### config.mk
export PLATFORM = asap7
export DESIGN_NAME = vec_mem_sequencer
export DESIGN_NICKNAME = d
export VERILOG_FILES = /design/src/rtl/vec_mem_sequencer.sv
export SDC_FILE = /design/constraint.sdc
export NUM_CORES = 1
export LEC_CHECK = 0
export BUFFER_PORTS_ARGS = -buffer_cell BUFx2_ASAP7_75t_R
export CAP_MARGIN = 25
export CELL_PAD_IN_SITES_DETAIL_PLACEMENT = 0
export CELL_PAD_IN_SITES_GLOBAL_PLACEMENT = 1
export CORE_MARGIN = 1.5
export CORE_UTILIZATION = 44
export CORNER = BC
export CTS_CLUSTER_DIAMETER = 20
export DETAILED_ROUTE_END_ITERATION = 7
export PLACE_DENSITY_LB_ADDON = 0.1
export SYNTH_ARGS = -nofsm -noshare
export SYNTH_HDL_FRONTEND = slang
export SYNTH_SLANG_ARGS = --single-unit
### constraint.sdc
# times in ps, capacitances in fF
create_clock -name clk -period 360 [get_ports clk]
set_input_delay 54 -clock clk [delete_from_list [all_inputs] [get_ports clk]]
set_output_delay 54 -clock clk [all_outputs]
set_load 3 [all_outputs]
### src/rtl/vec_mem_sequencer.sv
`default_nettype none
// ============================================================================
//  Module   : vec_mem_sequencer
//  Brief    : Serialises load/store vector and scalar instructions onto a
//             single element-wide data-memory port and reports completion
//             through mem_rdy so the control block can stall around it.
//  Revision : 1.0  initial release
// ============================================================================
module vec_mem_sequencer #(
  parameter int LANES   = 8,
  parameter int ELEM_W  = 8,
  parameter int ADDR_W  = 16,
  parameter int MEM_LAT = 1
) (
  input  logic                      clk,
  input  logic                      rst_n,
  input  logic                      cl_mem_st,
  input  logic [1:0]                cl_mem_op,
  input  logic [ADDR_W-1:0]         base_addr,
  input  logic [LANES*ELEM_W-1:0]   vec_wdata,
  input  logic [ELEM_W-1:0]         esc_wdata,
  output logic                      mem_rdy,
  output logic                      busy,
  output logic [LANES*ELEM_W-1:0]   vec_rdata,
  output logic [ELEM_W-1:0]         esc_rdata,
  output logic [ADDR_W-1:0]         dmem_addr,
  output logic                      dmem_we,
  output logic [ELEM_W-1:0]         dmem_wdata,
  input  logic [ELEM_W-1:0]         dmem_rdata
);

  localparam int c_LANE_W = (LANES > 1) ? $clog2(LANES) : 1;
  localparam int c_WCNT_W = $clog2(MEM_LAT + 1);

  typedef enum logic [2:0] {
    ST_IDLE     = 3'd0,
    ST_RD_ISSUE = 3'd1,
    ST_RD_WAIT  = 3'd2,
    ST_WR       = 3'd3,
    ST_DONE     = 3'd4
  } state_t;

  state_t                    r_state;
  logic [c_LANE_W-1:0]       r_lane;
  logic [c_WCNT_W-1:0]       r_wcnt;
  logic                      r_scalar;
  logic [ADDR_W-1:0]         r_base;
  logic [LANES*ELEM_W-1:0]   r_vdata;
  logic [ELEM_W-1:0]         r_sdata;
  logic                      r_mem_rdy;
  logic                      r_busy;
  logic [LANES*ELEM_W-1:0]   r_vec_rdata;
  logic [ELEM_W-1:0]         r_esc_rdata;
  logic [ADDR_W-1:0]         r_dmem_addr;
  logic                      r_dmem_we;
  logic [ELEM_W-1:0]         r_dmem_wdata;

  logic                      w_last;
  logic [c_LANE_W-1:0]       w_lane_nxt;
  logic [ADDR_W-1:0]         w_addr_nxt;
  logic [ELEM_W-1:0]         w_wdata_nxt;

  // Next-element bookkeeping; scalar ops are a single element at lane 0,
  // and the address wraps modulo 2^ADDR_W by plain truncation.
  always_comb begin
    w_last      = r_scalar || (r_lane == c_LANE_W'(LANES - 1));
    w_lane_nxt  = r_lane + c_LANE_W'(1);
    w_addr_nxt  = r_base + ADDR_W'(w_lane_nxt);
    w_wdata_nxt = r_vdata[int'(w_lane_nxt)*ELEM_W +: ELEM_W];
  end

  // Sequencer FSM with all outputs registered.
  always_ff @(posedge clk) begin
    if (!rst_n) begin
      r_state      <= ST_IDLE;
      r_lane       <= '0;
      r_wcnt       <= '0;
      r_scalar     <= 1'b0;
      r_base       <= '0;
      r_vdata      <= '0;
      r_sdata      <= '0;
      r_mem_rdy    <= 1'b1;
      r_busy       <= 1'b0;
      r_vec_rdata  <= '0;
      r_esc_rdata  <= '0;
      r_dmem_addr  <= '0;
      r_dmem_we    <= 1'b0;
      r_dmem_wdata <= '0;
    end else begin
      case (r_state)
        ST_IDLE: begin
          if (cl_mem_st) begin
            r_scalar    <= cl_mem_op[0];
            r_base      <= base_addr;
            r_vdata     <= vec_wdata;
            r_sdata     <= esc_wdata;
            r_lane      <= '0;
            r_mem_rdy   <= 1'b0;
            r_busy      <= 1'b1;
            r_dmem_addr <= base_addr;
            if (cl_mem_op[1]) begin
              r_state <= ST_RD_ISSUE;
            end else begin
              // First store element goes out straight from the inputs since
              // the latches are being loaded on this same edge.
              r_state      <= ST_WR;
              r_dmem_we    <= 1'b1;
              r_dmem_wdata <= cl_mem_op[0] ? esc_wdata : vec_wdata[ELEM_W-1:0];
            end
          end
        end

        ST_RD_ISSUE: begin
          r_state <= ST_RD_WAIT;
          r_wcnt  <= c_WCNT_W'(MEM_LAT);
        end

        ST_RD_WAIT: begin
          if (r_wcnt == c_WCNT_W'(1)) begin
            r_wcnt <= '0;
            if (r_scalar) begin
              r_esc_rdata <= dmem_rdata;
            end else begin
              r_vec_rdata[int'(r_lane)*ELEM_W +: ELEM_W] <= dmem_rdata;
            end
            if (w_last) begin
              r_state   <= ST_DONE;
              r_mem_rdy <= 1'b1;
              r_busy    <= 1'b0;
            end else begin
              r_state     <= ST_RD_ISSUE;
              r_lane      <= w_lane_nxt;
              r_dmem_addr <= w_addr_nxt;
            end
          end else begin
            r_wcnt <= r_wcnt - c_WCNT_W'(1);
          end
        end

        ST_WR: begin
          if (w_last) begin
            r_state   <= ST_DONE;
            r_dmem_we <= 1'b0;
            r_mem_rdy <= 1'b1;
            r_busy    <= 1'b0;
          end else begin
            r_lane       <= w_lane_nxt;
            r_dmem_addr  <= w_addr_nxt;
            r_dmem_wdata <= w_wdata_nxt;
          end
        end

        // One cycle with cl_mem_st ignored so a held request cannot retrigger.
        ST_DONE: begin
          r_state <= ST_IDLE;
        end

        default: begin
          r_state   <= ST_IDLE;
          r_dmem_we <= 1'b0;
          r_mem_rdy <= 1'b1;
          r_busy    <= 1'b0;
        end
      endcase
    end
  end

  assign mem_rdy    = r_mem_rdy;
  assign busy       = r_busy;
  assign vec_rdata  = r_vec_rdata;
  assign esc_rdata  = r_esc_rdata;
  assign dmem_addr  = r_dmem_addr;
  assign dmem_we    = r_dmem_we;
  assign dmem_wdata = r_dmem_wdata;

endmodule
`default_nettype wire

Word level (Yosys, flattened, before mapping)
Index checks and enable logic that the tools add are counted.

Register bits: 187. Bits in latches: 0. RAM bits: 0. Bits in read-only memories: 0. Bits of input ports: 101. Output and inout port bits: 99. Logic and storage cells: 82. Memories kept: 0.

Add/sub/neg operators: 4. Multipliers: 0. Divide/modulo/power cells: 0. Magnitude comparators: 0. Equal/unequal tests: 10. Shifts and indexed selects: 3. Multiplexer cells: 34. Bitwise operators: 3. Reduce and logical (&&, ||, !) cells: 15.

Operator list (count): 64-bit bitwise mux (1); 8-bit by 33-bit variable shift with 64-bit output, first input constant (1); 64-bit by 7-bit indexed part select with 8-bit output (1); 8-bit by 33-bit indexed part select with 64-bit output (1); 16-bit two-way mux (3); 16-bit one-hot mux with 3 select lines (1); 6-bit negator with 33-bit output (1); 8-bit two-way mux (4); 3-bit two-way mux (7); 16-bit by 3-bit adder with 16-bit output (1); 8-bit one-hot mux with 2 select lines (1); 3-bit AND reduction (5); 3-bit one-hot mux with 4 select lines (1); 1-bit two-way mux (10); 2-bit inequality test, second input constant (5); 3-bit one-hot mux with 3 select lines (1); 1-bit one-hot mux with 4 select lines (2); 4-bit AND reduction (2); 3-bit by 2-bit == test with 1-bit output, second input constant (2); 3-bit == test, second input constant (2); 2-bit nonzero test (2); 3-bit by 1-bit adder with 3-bit output, second input constant (1); 3-bit by 1-bit == test with 1-bit output, second input constant (1); 3-bit logical NOT (1); 10 further kinds (12).

Logic depth before layout (Yosys ltp)
Gate-level depths: netlist of the first run.

Word-level depth: 5. Gate-level depth with buffers: 10. Gate-level depth less buffers: 10.

Worst setup path after synthesis of the first run
OpenSTA, ideal clock, no wires.

Path kind: register to register. Start point: register r_lane[1]. End point: register r_dmem_addr[13] (netlist: dmem_addr[13]). Library setup time: 13.2 ps. Arrival: 301.6 ps. Required time: 346.8 ps. Slack: 45.2 ps. Stages on the path, launching flop included: 11. Buffers on the path: 1. Clock period less this slack: 314.8 ps. Cell sequence: DFFHQNx1 BUFx2 NAND2x1 AND2x2 FAx1 FAx1 OR5x1 OR4x1 XNOR2x2 OA211x2 AOI211x1.

Cells in the longest elaborated chain, start to end: 5. Elaborated cells on any way between the ends: 7. Those cells by class: add/sub (2); eq/ne (1); mux (3); reduce/logical (1).

RTL lines: start, declared (RTL line 44) `logic [c_LANE_W-1:0] r_lane;`; start signal, assigned (RTL line 132) `r_lane <= w_lane_nxt;`; start signal, assigned (RTL line 147) `r_lane <= w_lane_nxt;`; 3-bit by 1-bit adder with 3-bit output / 3-bit == test (equally long branches) (RTL line 67, 66); 16-bit by 3-bit adder with 16-bit output / 1-bit logical OR (equally long branches) (RTL line 68, 66); 16-bit two-way mux * (RTL line 126, 141); 16-bit two-way mux (RTL line 119) `if (r_wcnt == c_WCNT_W'(1)) begin`; 16-bit one-hot mux with 3 select lines * (RTL line 90) `case (r_state)`; end signal, assigned (RTL line 100) `r_dmem_addr <= base_addr;`; end signal, assigned (RTL line 133) `r_dmem_addr <= w_addr_nxt;`; end signal, assigned (RTL line 148) `r_dmem_addr <= w_addr_nxt;`; end, declared (RTL line 54) `logic [ADDR_W-1:0] r_dmem_addr;`.

Every way passes the cells marked *; elsewhere a longest branch is shown, timed or not. The select of a mux whose other input is x is not followed. A chain may end at the register's enable or synchronous reset.

Final worst setup path of the first run
Start point: register r_lane[0]. End point: register r_dmem_addr[13] (netlist: dmem_addr[13]).

Same word-level chain as after synthesis.

==> qor.yml, run 1 <==
status: "finished clean"
totalWireLength_um: 3130
drt_iter0_markers: 273
slew_headroom: 0.521
syn_to_final_growth_pct: 15.0
stdcell_count: 1319
finalNetCount: 1283
fp.dieArea_um2: 414
via_count: 9502
cp_max_fo: 7
min_path_type: "primary input to register"
gr-usage-m2: 0.215
gr-usage-m3: 0.171
cts_tree: "done"
die_height_um: 20.4
ys_seq_elements: 187
layout_setup_ws_ps: 27.9
m2_length_um: 1340
finClkSkew_ps: 5.78
clk_latency_ps: 65
viasPerCell: 7.20
wl_m3_um: 1420
place_inst: 1287
clock-sinks: 187
cts_htree_levels: 4
globalRouteOverflowTotal: 0
synth_seq_area_share: 0.412
grt_start_max_net_pins: 78
critPathCaptureType: "register"
post-cts-setup-buffers: 0
path_cells: "INVx1 > NAND2x1 > AND2x2 > FAx1 > FAx1 > OR5x1 > OR4x1 > XNOR2x2 > OA211x2 > AOI211x1"
cp.required_ps: 410
antenna_cells: 0
cts_inserted_buffers: 17
worst-setup-path-type: "register to register"
grt_pass1_wl_um: 4720
port_buffers: 199
syn-num-nets: 1135
chipWidth_um: 20.4
busiest_layer: "M2"
grt_pass1_vias: 8703
m4_length_um: 256
rows: 63
final_common_cell: "BUFx2"
min_period_ps: 332
dpl.hpwl_um: 2240
syn_area_um2: 132
critical-path-max-stage-delay_ps: 51
cts_root_buf: "BUFx4"
maxSlewViolCount: 0
firstDrtPassIters: 4
drc_errors: 0
layout-drive-gt1-share: 0.454
p_leak_nw: 96.4
rsz0062_at_grt: "no"
crit_arrival_ps: 382
hold_buffers: 0
core_um2: 295
path_clk_slew_ps: 18
clock.fmax_mhz: 3010
ios: 200
cts-resized-gates: 0
start_util: 0.449
post-place-ws_ps: 34.7
hold_violations: 0
setup_viol: 0
maxCapViolations: 0
synth_area_per_cell_um2: 0.128
powerDensity_nw_per_um2: 15900
crit_top_cell: "FAx1"
antenna_left: 0
final_cell_mix: "199 x BUFx2, 190 x OA211x2, 187 x DFFHQNx1"
wl_per_cell_um: 2.37
track_usage: 0.0899
vdd_drop_max_mv: 4.57
tightestPinTransition_ps: 153
cts_buffer_depth: 2
finalCritPeriodShare: 0.922
synth_cells: 1032
gp_congestion: 0.554
r2r_setup_slack_ps: 28
setup_tns_ps: 0
synth.distinct_cells: 38
critPathSlowestCell: "OR5x1"
ys_warn_count: 1
m4_usage: 0.0319
startpoint_type: "register"
-- layer usage --
metal  share of wire  vias up
M1                 -     3792
M2              0.43     5118
M3              0.45      480
M4             0.082      112
M5             0.036        0
M6                 0        0
M7                 0        -
-- sequential cells by signal, indices dropped and copies added, names as in the netlist --
signal	cells
vec_rdata	64
dmem_wdata	8
r_vdata	64
mem_rdy	1
r_wcnt	1
esc_rdata	8
dmem_addr	16
r_base	16
r_lane	3
r_state	3
r_scalar	1
dmem_we	1
busy	1
-- through the flow --
step           instance area, um2  hold WS, ps  power, mW   util
2_1_floorplan                 132         39.0       1.61      -
6_report                      152         6.61       2.42  0.516
3_3_place_gp                  145         40.2       1.73  0.492
5_1_grt                       152         2.17       2.49  0.516
3_5_place_dp                  145         40.4       1.73  0.492
4_1_cts                       152         6.35       2.44  0.516
-- report_power, final --
part           internal (mW)  switching [mW]  leakage [nW]  total, mW
Combinational          0.327           0.338          60.6      0.665
Sequential             0.957          0.0790          30.4       1.04
Clock                  0.362           0.360          5.39      0.722
-- kinds of logic after synthesis --
group	share of synthesized area
DFF	0.412
and+or+nand+nor	0.210
xor gates and xnor gates	0.00605
AOI/OAI and AO/OA	0.264
adders and majority gates	0.00308
buffers and inverters	0.106
-- path summary, 6_finish.rpt --
path	from	end	depth (start not counted)
hold / removal	base_addr[8]	dmem_addr[8]	3
hold reg to reg	dmem_addr[15]	dmem_addr[15]	1
setup reg to reg	r_lane[0]	dmem_addr[13]	10
setup / recovery	r_lane[0]	dmem_addr[13]	10
-- critical path, delay by kind of cell, from the launching register on --
kind	cells	cell delay [ps]
buffers and inverters	1	17
xor gates and xnor gates	1	19
DFF	1	51
and+or+nand+nor	4	120
adders and majority gates	2	78
AOI/OAI and AO/OA	2	32
-- area by class of cell --
cell class	instances	area, um2
timing repair buffer	215	16.4
inverter	147	6.50
tap	126	3.67
multi-input combinational	612	64.0
clock inverter	12	2.97
fill	1664	143
sequential	187	54.5
clock buffer	20	4.16
-- cell usage after synthesis --
master | count | area (um2)
BUFx6f | 4 | 0.583
AOI211x1 | 12 | 2.10
INVx2 | 2 | 0.117
BUFx12f | 2 | 0.525
AO211x2 | 1 | 0.233
BUFx3 | 19 | 1.66
AND2x2 | 22 | 1.92
OA211x2 | 190 | 22.2
OR4x1 | 10 | 1.02
AO31x2 | 1 | 0.233
AOI22x1 | 1 | 0.146
AND4x1 | 8 | 0.816
XOR2x2 | 1 | 0.160
AO22x1 | 3 | 0.394
AOI221x1 | 2 | 0.408
BUFx2 | 55 | 4.01
OAI21x1 | 14 | 1.63
BUFx4f | 6 | 0.700
OR5x1 | 3 | 0.350
INVx1 | 144 | 6.30
AO21x1 | 22 | 1.92
OR2x2 | 29 | 2.54
FAx1 | 2 | 0.408
NOR3x1 | 2 | 0.321
AO221x1 | 4 | 0.583
AND3x4 | 1 | 0.204
INVx4 | 1 | 0.0875
OR3x1 | 28 | 2.45
AND5x1 | 1 | 0.117
DFFHQNx1 | 187 | 54.5
NOR2x1 | 8 | 0.700
NAND3x1 | 2 | 0.321
AOI21x1 | 4 | 0.467
XNOR2x2 | 4 | 0.642
NAND2x1 | 169 | 14.8
OA21x2 | 39 | 3.98
OA31x2 | 3 | 0.656
AND3x1 | 26 | 2.27
Note: power is estimated with default switching activity, not from simulation.
==> run 2, diff against run 1 <==
clock period = 320 ps   (was 360 ps; I/O delays follow)
==> qor.yml, run 2 (synthesis gave the netlist of run 1 again) <==
cts_htree_levels: 4
cts_root_buf: "BUFx4"
crit_top_cell: "FAx1"
post-cts-setup-buffers: 0
slew_headroom: 0.523
clock.fmax_mhz: 3380
wl_per_cell_um: 2.31
grt_pass1_vias: 8625
finClkSkew_ps: 5.05
antenna_cells: 0
grt_start_max_net_pins: 85
via_count: 9806
globalRouteOverflowTotal: 0
fp.dieArea_um2: 414
hold_violations: 0
totalWireLength_um: 3140
finalNetCount: 1326
antenna_left: 0
maxCapViolations: 0
syn_to_final_growth_pct: 16.6
powerDensity_nw_per_um2: 17500
startpoint_type: "register"
firstDrtPassIters: 4
path_clk_slew_ps: 16
rsz0062_at_grt: "no"
cts-resized-gates: 0
die_height_um: 20.4
min_period_ps: 295
maxSlewViolCount: 0
hold_buffers: 7
layout-drive-gt1-share: 0.473
core_um2: 295
cts_buffer_depth: 2
tightestPinTransition_ps: 153
start_util: 0.449
finalCritPeriodShare: 0.923
rows: 63
status: "finished clean"
drc_errors: 0
viasPerCell: 7.20
crit_arrival_ps: 346
clock-sinks: 187
port_buffers: 199
clk_latency_ps: 65
setup_tns_ps: 0
dpl.hpwl_um: 2250
cp_max_fo: 10
ios: 200
final_cell_mix: "239 x BUFx2, 190 x OA211x2, 187 x DFFHQNx1"
path_cells: "BUFx3 > NAND2x1 > AND2x2 > FAx1 > FAx1 > OR5x1 > OR4x1 > XNOR2x2 > OA211x2 > AOI211x1"
grt_pass1_wl_um: 4730
vdd_drop_max_mv: 5.45
gp_congestion: 0.547
p_leak_nw: 97.7
min_path_type: "primary input to register"
p_total_mw: 2.71
cp_top_family: "simple AND/OR/NAND/NOR gates"
critical-path-max-stage-delay_ps: 49
cts_inserted_buffers: 17
cts_tree: "done"
drt_iter0_markers: 342
critPathCaptureType: "register"
chipWidth_um: 20.4
critPathSlowestCell: "OR5x1"
setup_viol: 0
track_usage: 0.0904
worst-setup-path-type: "register to register"
cp.required_ps: 371
path_buf_inv: 1
final_common_cell: "BUFx2"
==> run 2: cell types whose count changed in the layout (fill, tap and decap cells not counted), sizes merged <==
cell / delta
CKINVDC: -3
INV: +3
BUF: +43
==> run 2: area by class of cell <==
| cell class | count | area (um2) |
|---|---|---|
| sequential | 187 | 54.5 |
| fill | 1697 | 140 |
| tap | 126 | 3.67 |
| clock inverter | 12 | 2.23 |
| inverter | 147 | 6.50 |
| clock buffer | 20 | 4.11 |
| multi-input combinational | 612 | 64.0 |
| timing repair buffer | 258 | 19.3 |
==> run 2: per-layer routing <==
metal	track usage	vias to the layer above	part of all wire	routed length [um]
M1	-	3878	-	-
M2	0.221	5328	0.44	1370
M3	0.171	492	0.45	1430
M4	0.0289	108	0.073	229
M5	0.0221	0	0.036	112
M6	0	0	0	0
M7	0	-	0	0
==> run 2: where the power goes <==
group	switching [mW]	internal, mW	total [mW]
clock network	0.388	0.397	0.785
logic	0.385	0.373	0.758
registers	0.0870	1.08	1.16
==> run 2: final timing paths <==
| kind | startpoint | endpoint | slack (ps) | cells after the start |
|---|---|---|---|---|
| worst max-delay path | r_lane[0] | dmem_addr[13] | 25 | 10 |
| worst min-delay path | vec_wdata[17] | r_vdata[17] | 4 | 2 |
| worst max register to register | r_lane[0] | dmem_addr[13] | 25 | 10 |
| worst min register to register | dmem_addr[2] | dmem_addr[2] | 40 | 1 |
==> run 2: stage by stage <==
stage | hold WS [ps] | util | cell area [um2] | instances | setup slack (ps)
floorplan | 39.0 | - | 132 | 1032 | 5.19
global placement | 40.3 | 0.492 | 145 | 1291 | 31.4
detailed placement | 40.2 | 0.492 | 145 | 1291 | 29.2
CTS | 0.0158 | 0.516 | 152 | 1330 | 22.8
global route | 0.0430 | 0.524 | 154 | 1362 | 12.8
finish | 3.64 | 0.524 | 154 | 1362 | 24.6
==> run 3, diff against run 2 <==
CELL_PAD_IN_SITES_DETAIL_PLACEMENT = unset   (was 0)
CELL_PAD_IN_SITES_GLOBAL_PLACEMENT = unset   (was 1)
CORE_UTILIZATION = 56   (was 44)
PLACE_DENSITY = 0.82   (was unset)
PLACE_DENSITY_LB_ADDON = unset   (was 0.1)
==> qor.yml, run 3 (synthesis gave the netlist of run 1 again) <==
status: "finished clean"
antenna_cells: 0
totalWireLength_um: 2920
finClkSkew_ps: 6.00
setup_tns_ps: 0
path_clk_slew_ps: 14
critPathCaptureType: "register"
maxCapViolations: 0
maxSlewViolCount: 0
dpl.hpwl_um: 2150
cts_tree: "done"
cp.required_ps: 374
cts_htree_levels: 4
crit_arrival_ps: 357
hold_violations: 0
r2r_setup_slack_ps: 17
clock.fmax_mhz: 3310
finalNetCount: 1312
clk_latency_ps: 66
drt_iter0_markers: 245
cts_buffer_depth: 2
ios: 200
gp_congestion: 0.561
die_height_um: 18.4
busiest_layer: "M2"
rows: 56
rsz0062_at_grt: "no"
slew_headroom: 0.601
globalRouteOverflowTotal: 0
p_leak_nw: 96.7
final_cell_mix: "225 x BUFx2, 190 x OA211x2, 187 x DFFHQNx1"
layout-drive-gt1-share: 0.467
port_buffers: 199
setup_viol: 0
tightestPinTransition_ps: 128
cp_max_fo: 53
syn_to_final_growth_pct: 15.3
via_count: 9777
antenna_left: 0
min_period_ps: 303
vdd_drop_max_mv: 5.25
gr-usage-m2: 0.236
viasPerCell: 7.33
startpoint_type: "register"
rr_startpoint: "r_lane[1]"
chipWidth_um: 18.4
cts_inserted_buffers: 17
grt_start_max_net_pins: 58
min_from: "base_addr[8]"
fp.dieArea_um2: 338
min_to: "dmem_addr[8]"
grt_pass1_vias: 8671
min_path_type: "primary input to register"
r2r-end: "dmem_wdata[4]"
firstDrtPassIters: 4
start_util: 0.571
finalCritPeriodShare: 0.945
r2r_cells: 6
worst-setup-path-type: "register to register"
drc_errors: 0
cts_root_buf: "BUFx4"
track_usage: 0.101
timing.hold.ws_ps: 3.23
grt_pass1_wl_um: 4500
final_common_cell: "BUFx2"
gr-usage-m3: 0.190
powerDensity_nw_per_um2: 17400
m4_usage: 0.0407
hold_depth: 3
core_um2: 232
n_fill_cell: 1217
clock-sinks: 187
wl_per_cell_um: 2.19
run 3: cell count changes in the layout (fill, tap and decap cells not counted), sizes merged:
cell	previous run	this run
BUF	278	264
run 3: layout make-up:
class | count | area [um2] | area share
Clock buffer | 20 | 3.99 | 0.0262
Clock inverter | 12 | 2.08 | 0.0137
Inverter | 147 | 6.50 | 0.0426
Multi-Input combinational cell | 612 | 64.0 | 0.419
Sequential cell | 187 | 54.5 | 0.357
Tap cell | 112 | 3.27 | 0.0214
Timing Repair Buffer | 244 | 18.3 | 0.120
run 3: report_power, final:
part | total (mW) | switching (mW) | internal [mW]
registers | 1.17 | 0.0896 | 1.08
logic | 0.752 | 0.381 | 0.371
clock network | 0.745 | 0.367 | 0.378
total | 2.66 | 0.838 | 1.83
run 3: layer usage:
| layer | share of wire | routed length [um] |
|---|---|---|
| M2 | 0.40 | 1160 |
| M3 | 0.46 | 1330 |
| M4 | 0.11 | 320 |
| M5 | 0.036 | 105 |
| M6 | 0 | 0 |
| M7 | 0 | 0 |
run 3: worst max path at each step:
| stage | slack, ps | to | start | cells past startpoint |
|---|---|---|---|---|
| 2_1_floorplan | 5 | dmem_addr[13] | r_lane[1] | 10 |
| 3_3_place_gp | 32 | dmem_addr[13] | r_lane[1] | 10 |
| 3_5_place_dp | 30 | dmem_addr[13] | r_lane[1] | 10 |
| 4_1_cts | 23 | dmem_addr[13] | r_lane[1] | 10 |
| 5_1_grt | 12 | dmem_addr[13] | r_lane[1] | 10 |
| 6_report | 17 | dmem_wdata[4] | r_lane[1] | 6 |
run 3: critical path, stage by stage (launching register included):
cell      delay [ps]
DFFHQNx1          53
BUFx3             46
OA31x2            43
AND3x1            19
AO21x1            58
OA21x2            30
OA21x2            16
run 3: timing repair:
item	CTS	global route
setup buffers	0	0
gates resized for setup	0	0
hold buffers	0	25
endpoints found under the hold margin	0	25
run 3: stage by stage:
stage	instance area (um2)	utilization	power, mW	setup slack (ps)	std cells
6_report	153	0.659	2.66	17.5	1334
3_3_place_gp	145	0.624	1.93	32.3	1277
2_1_floorplan	132	-	1.81	5.19	1032
5_1_grt	153	0.659	2.73	11.7	1334
4_1_cts	151	0.651	2.66	23.3	1309
3_5_place_dp	145	0.624	1.94	29.7	1277
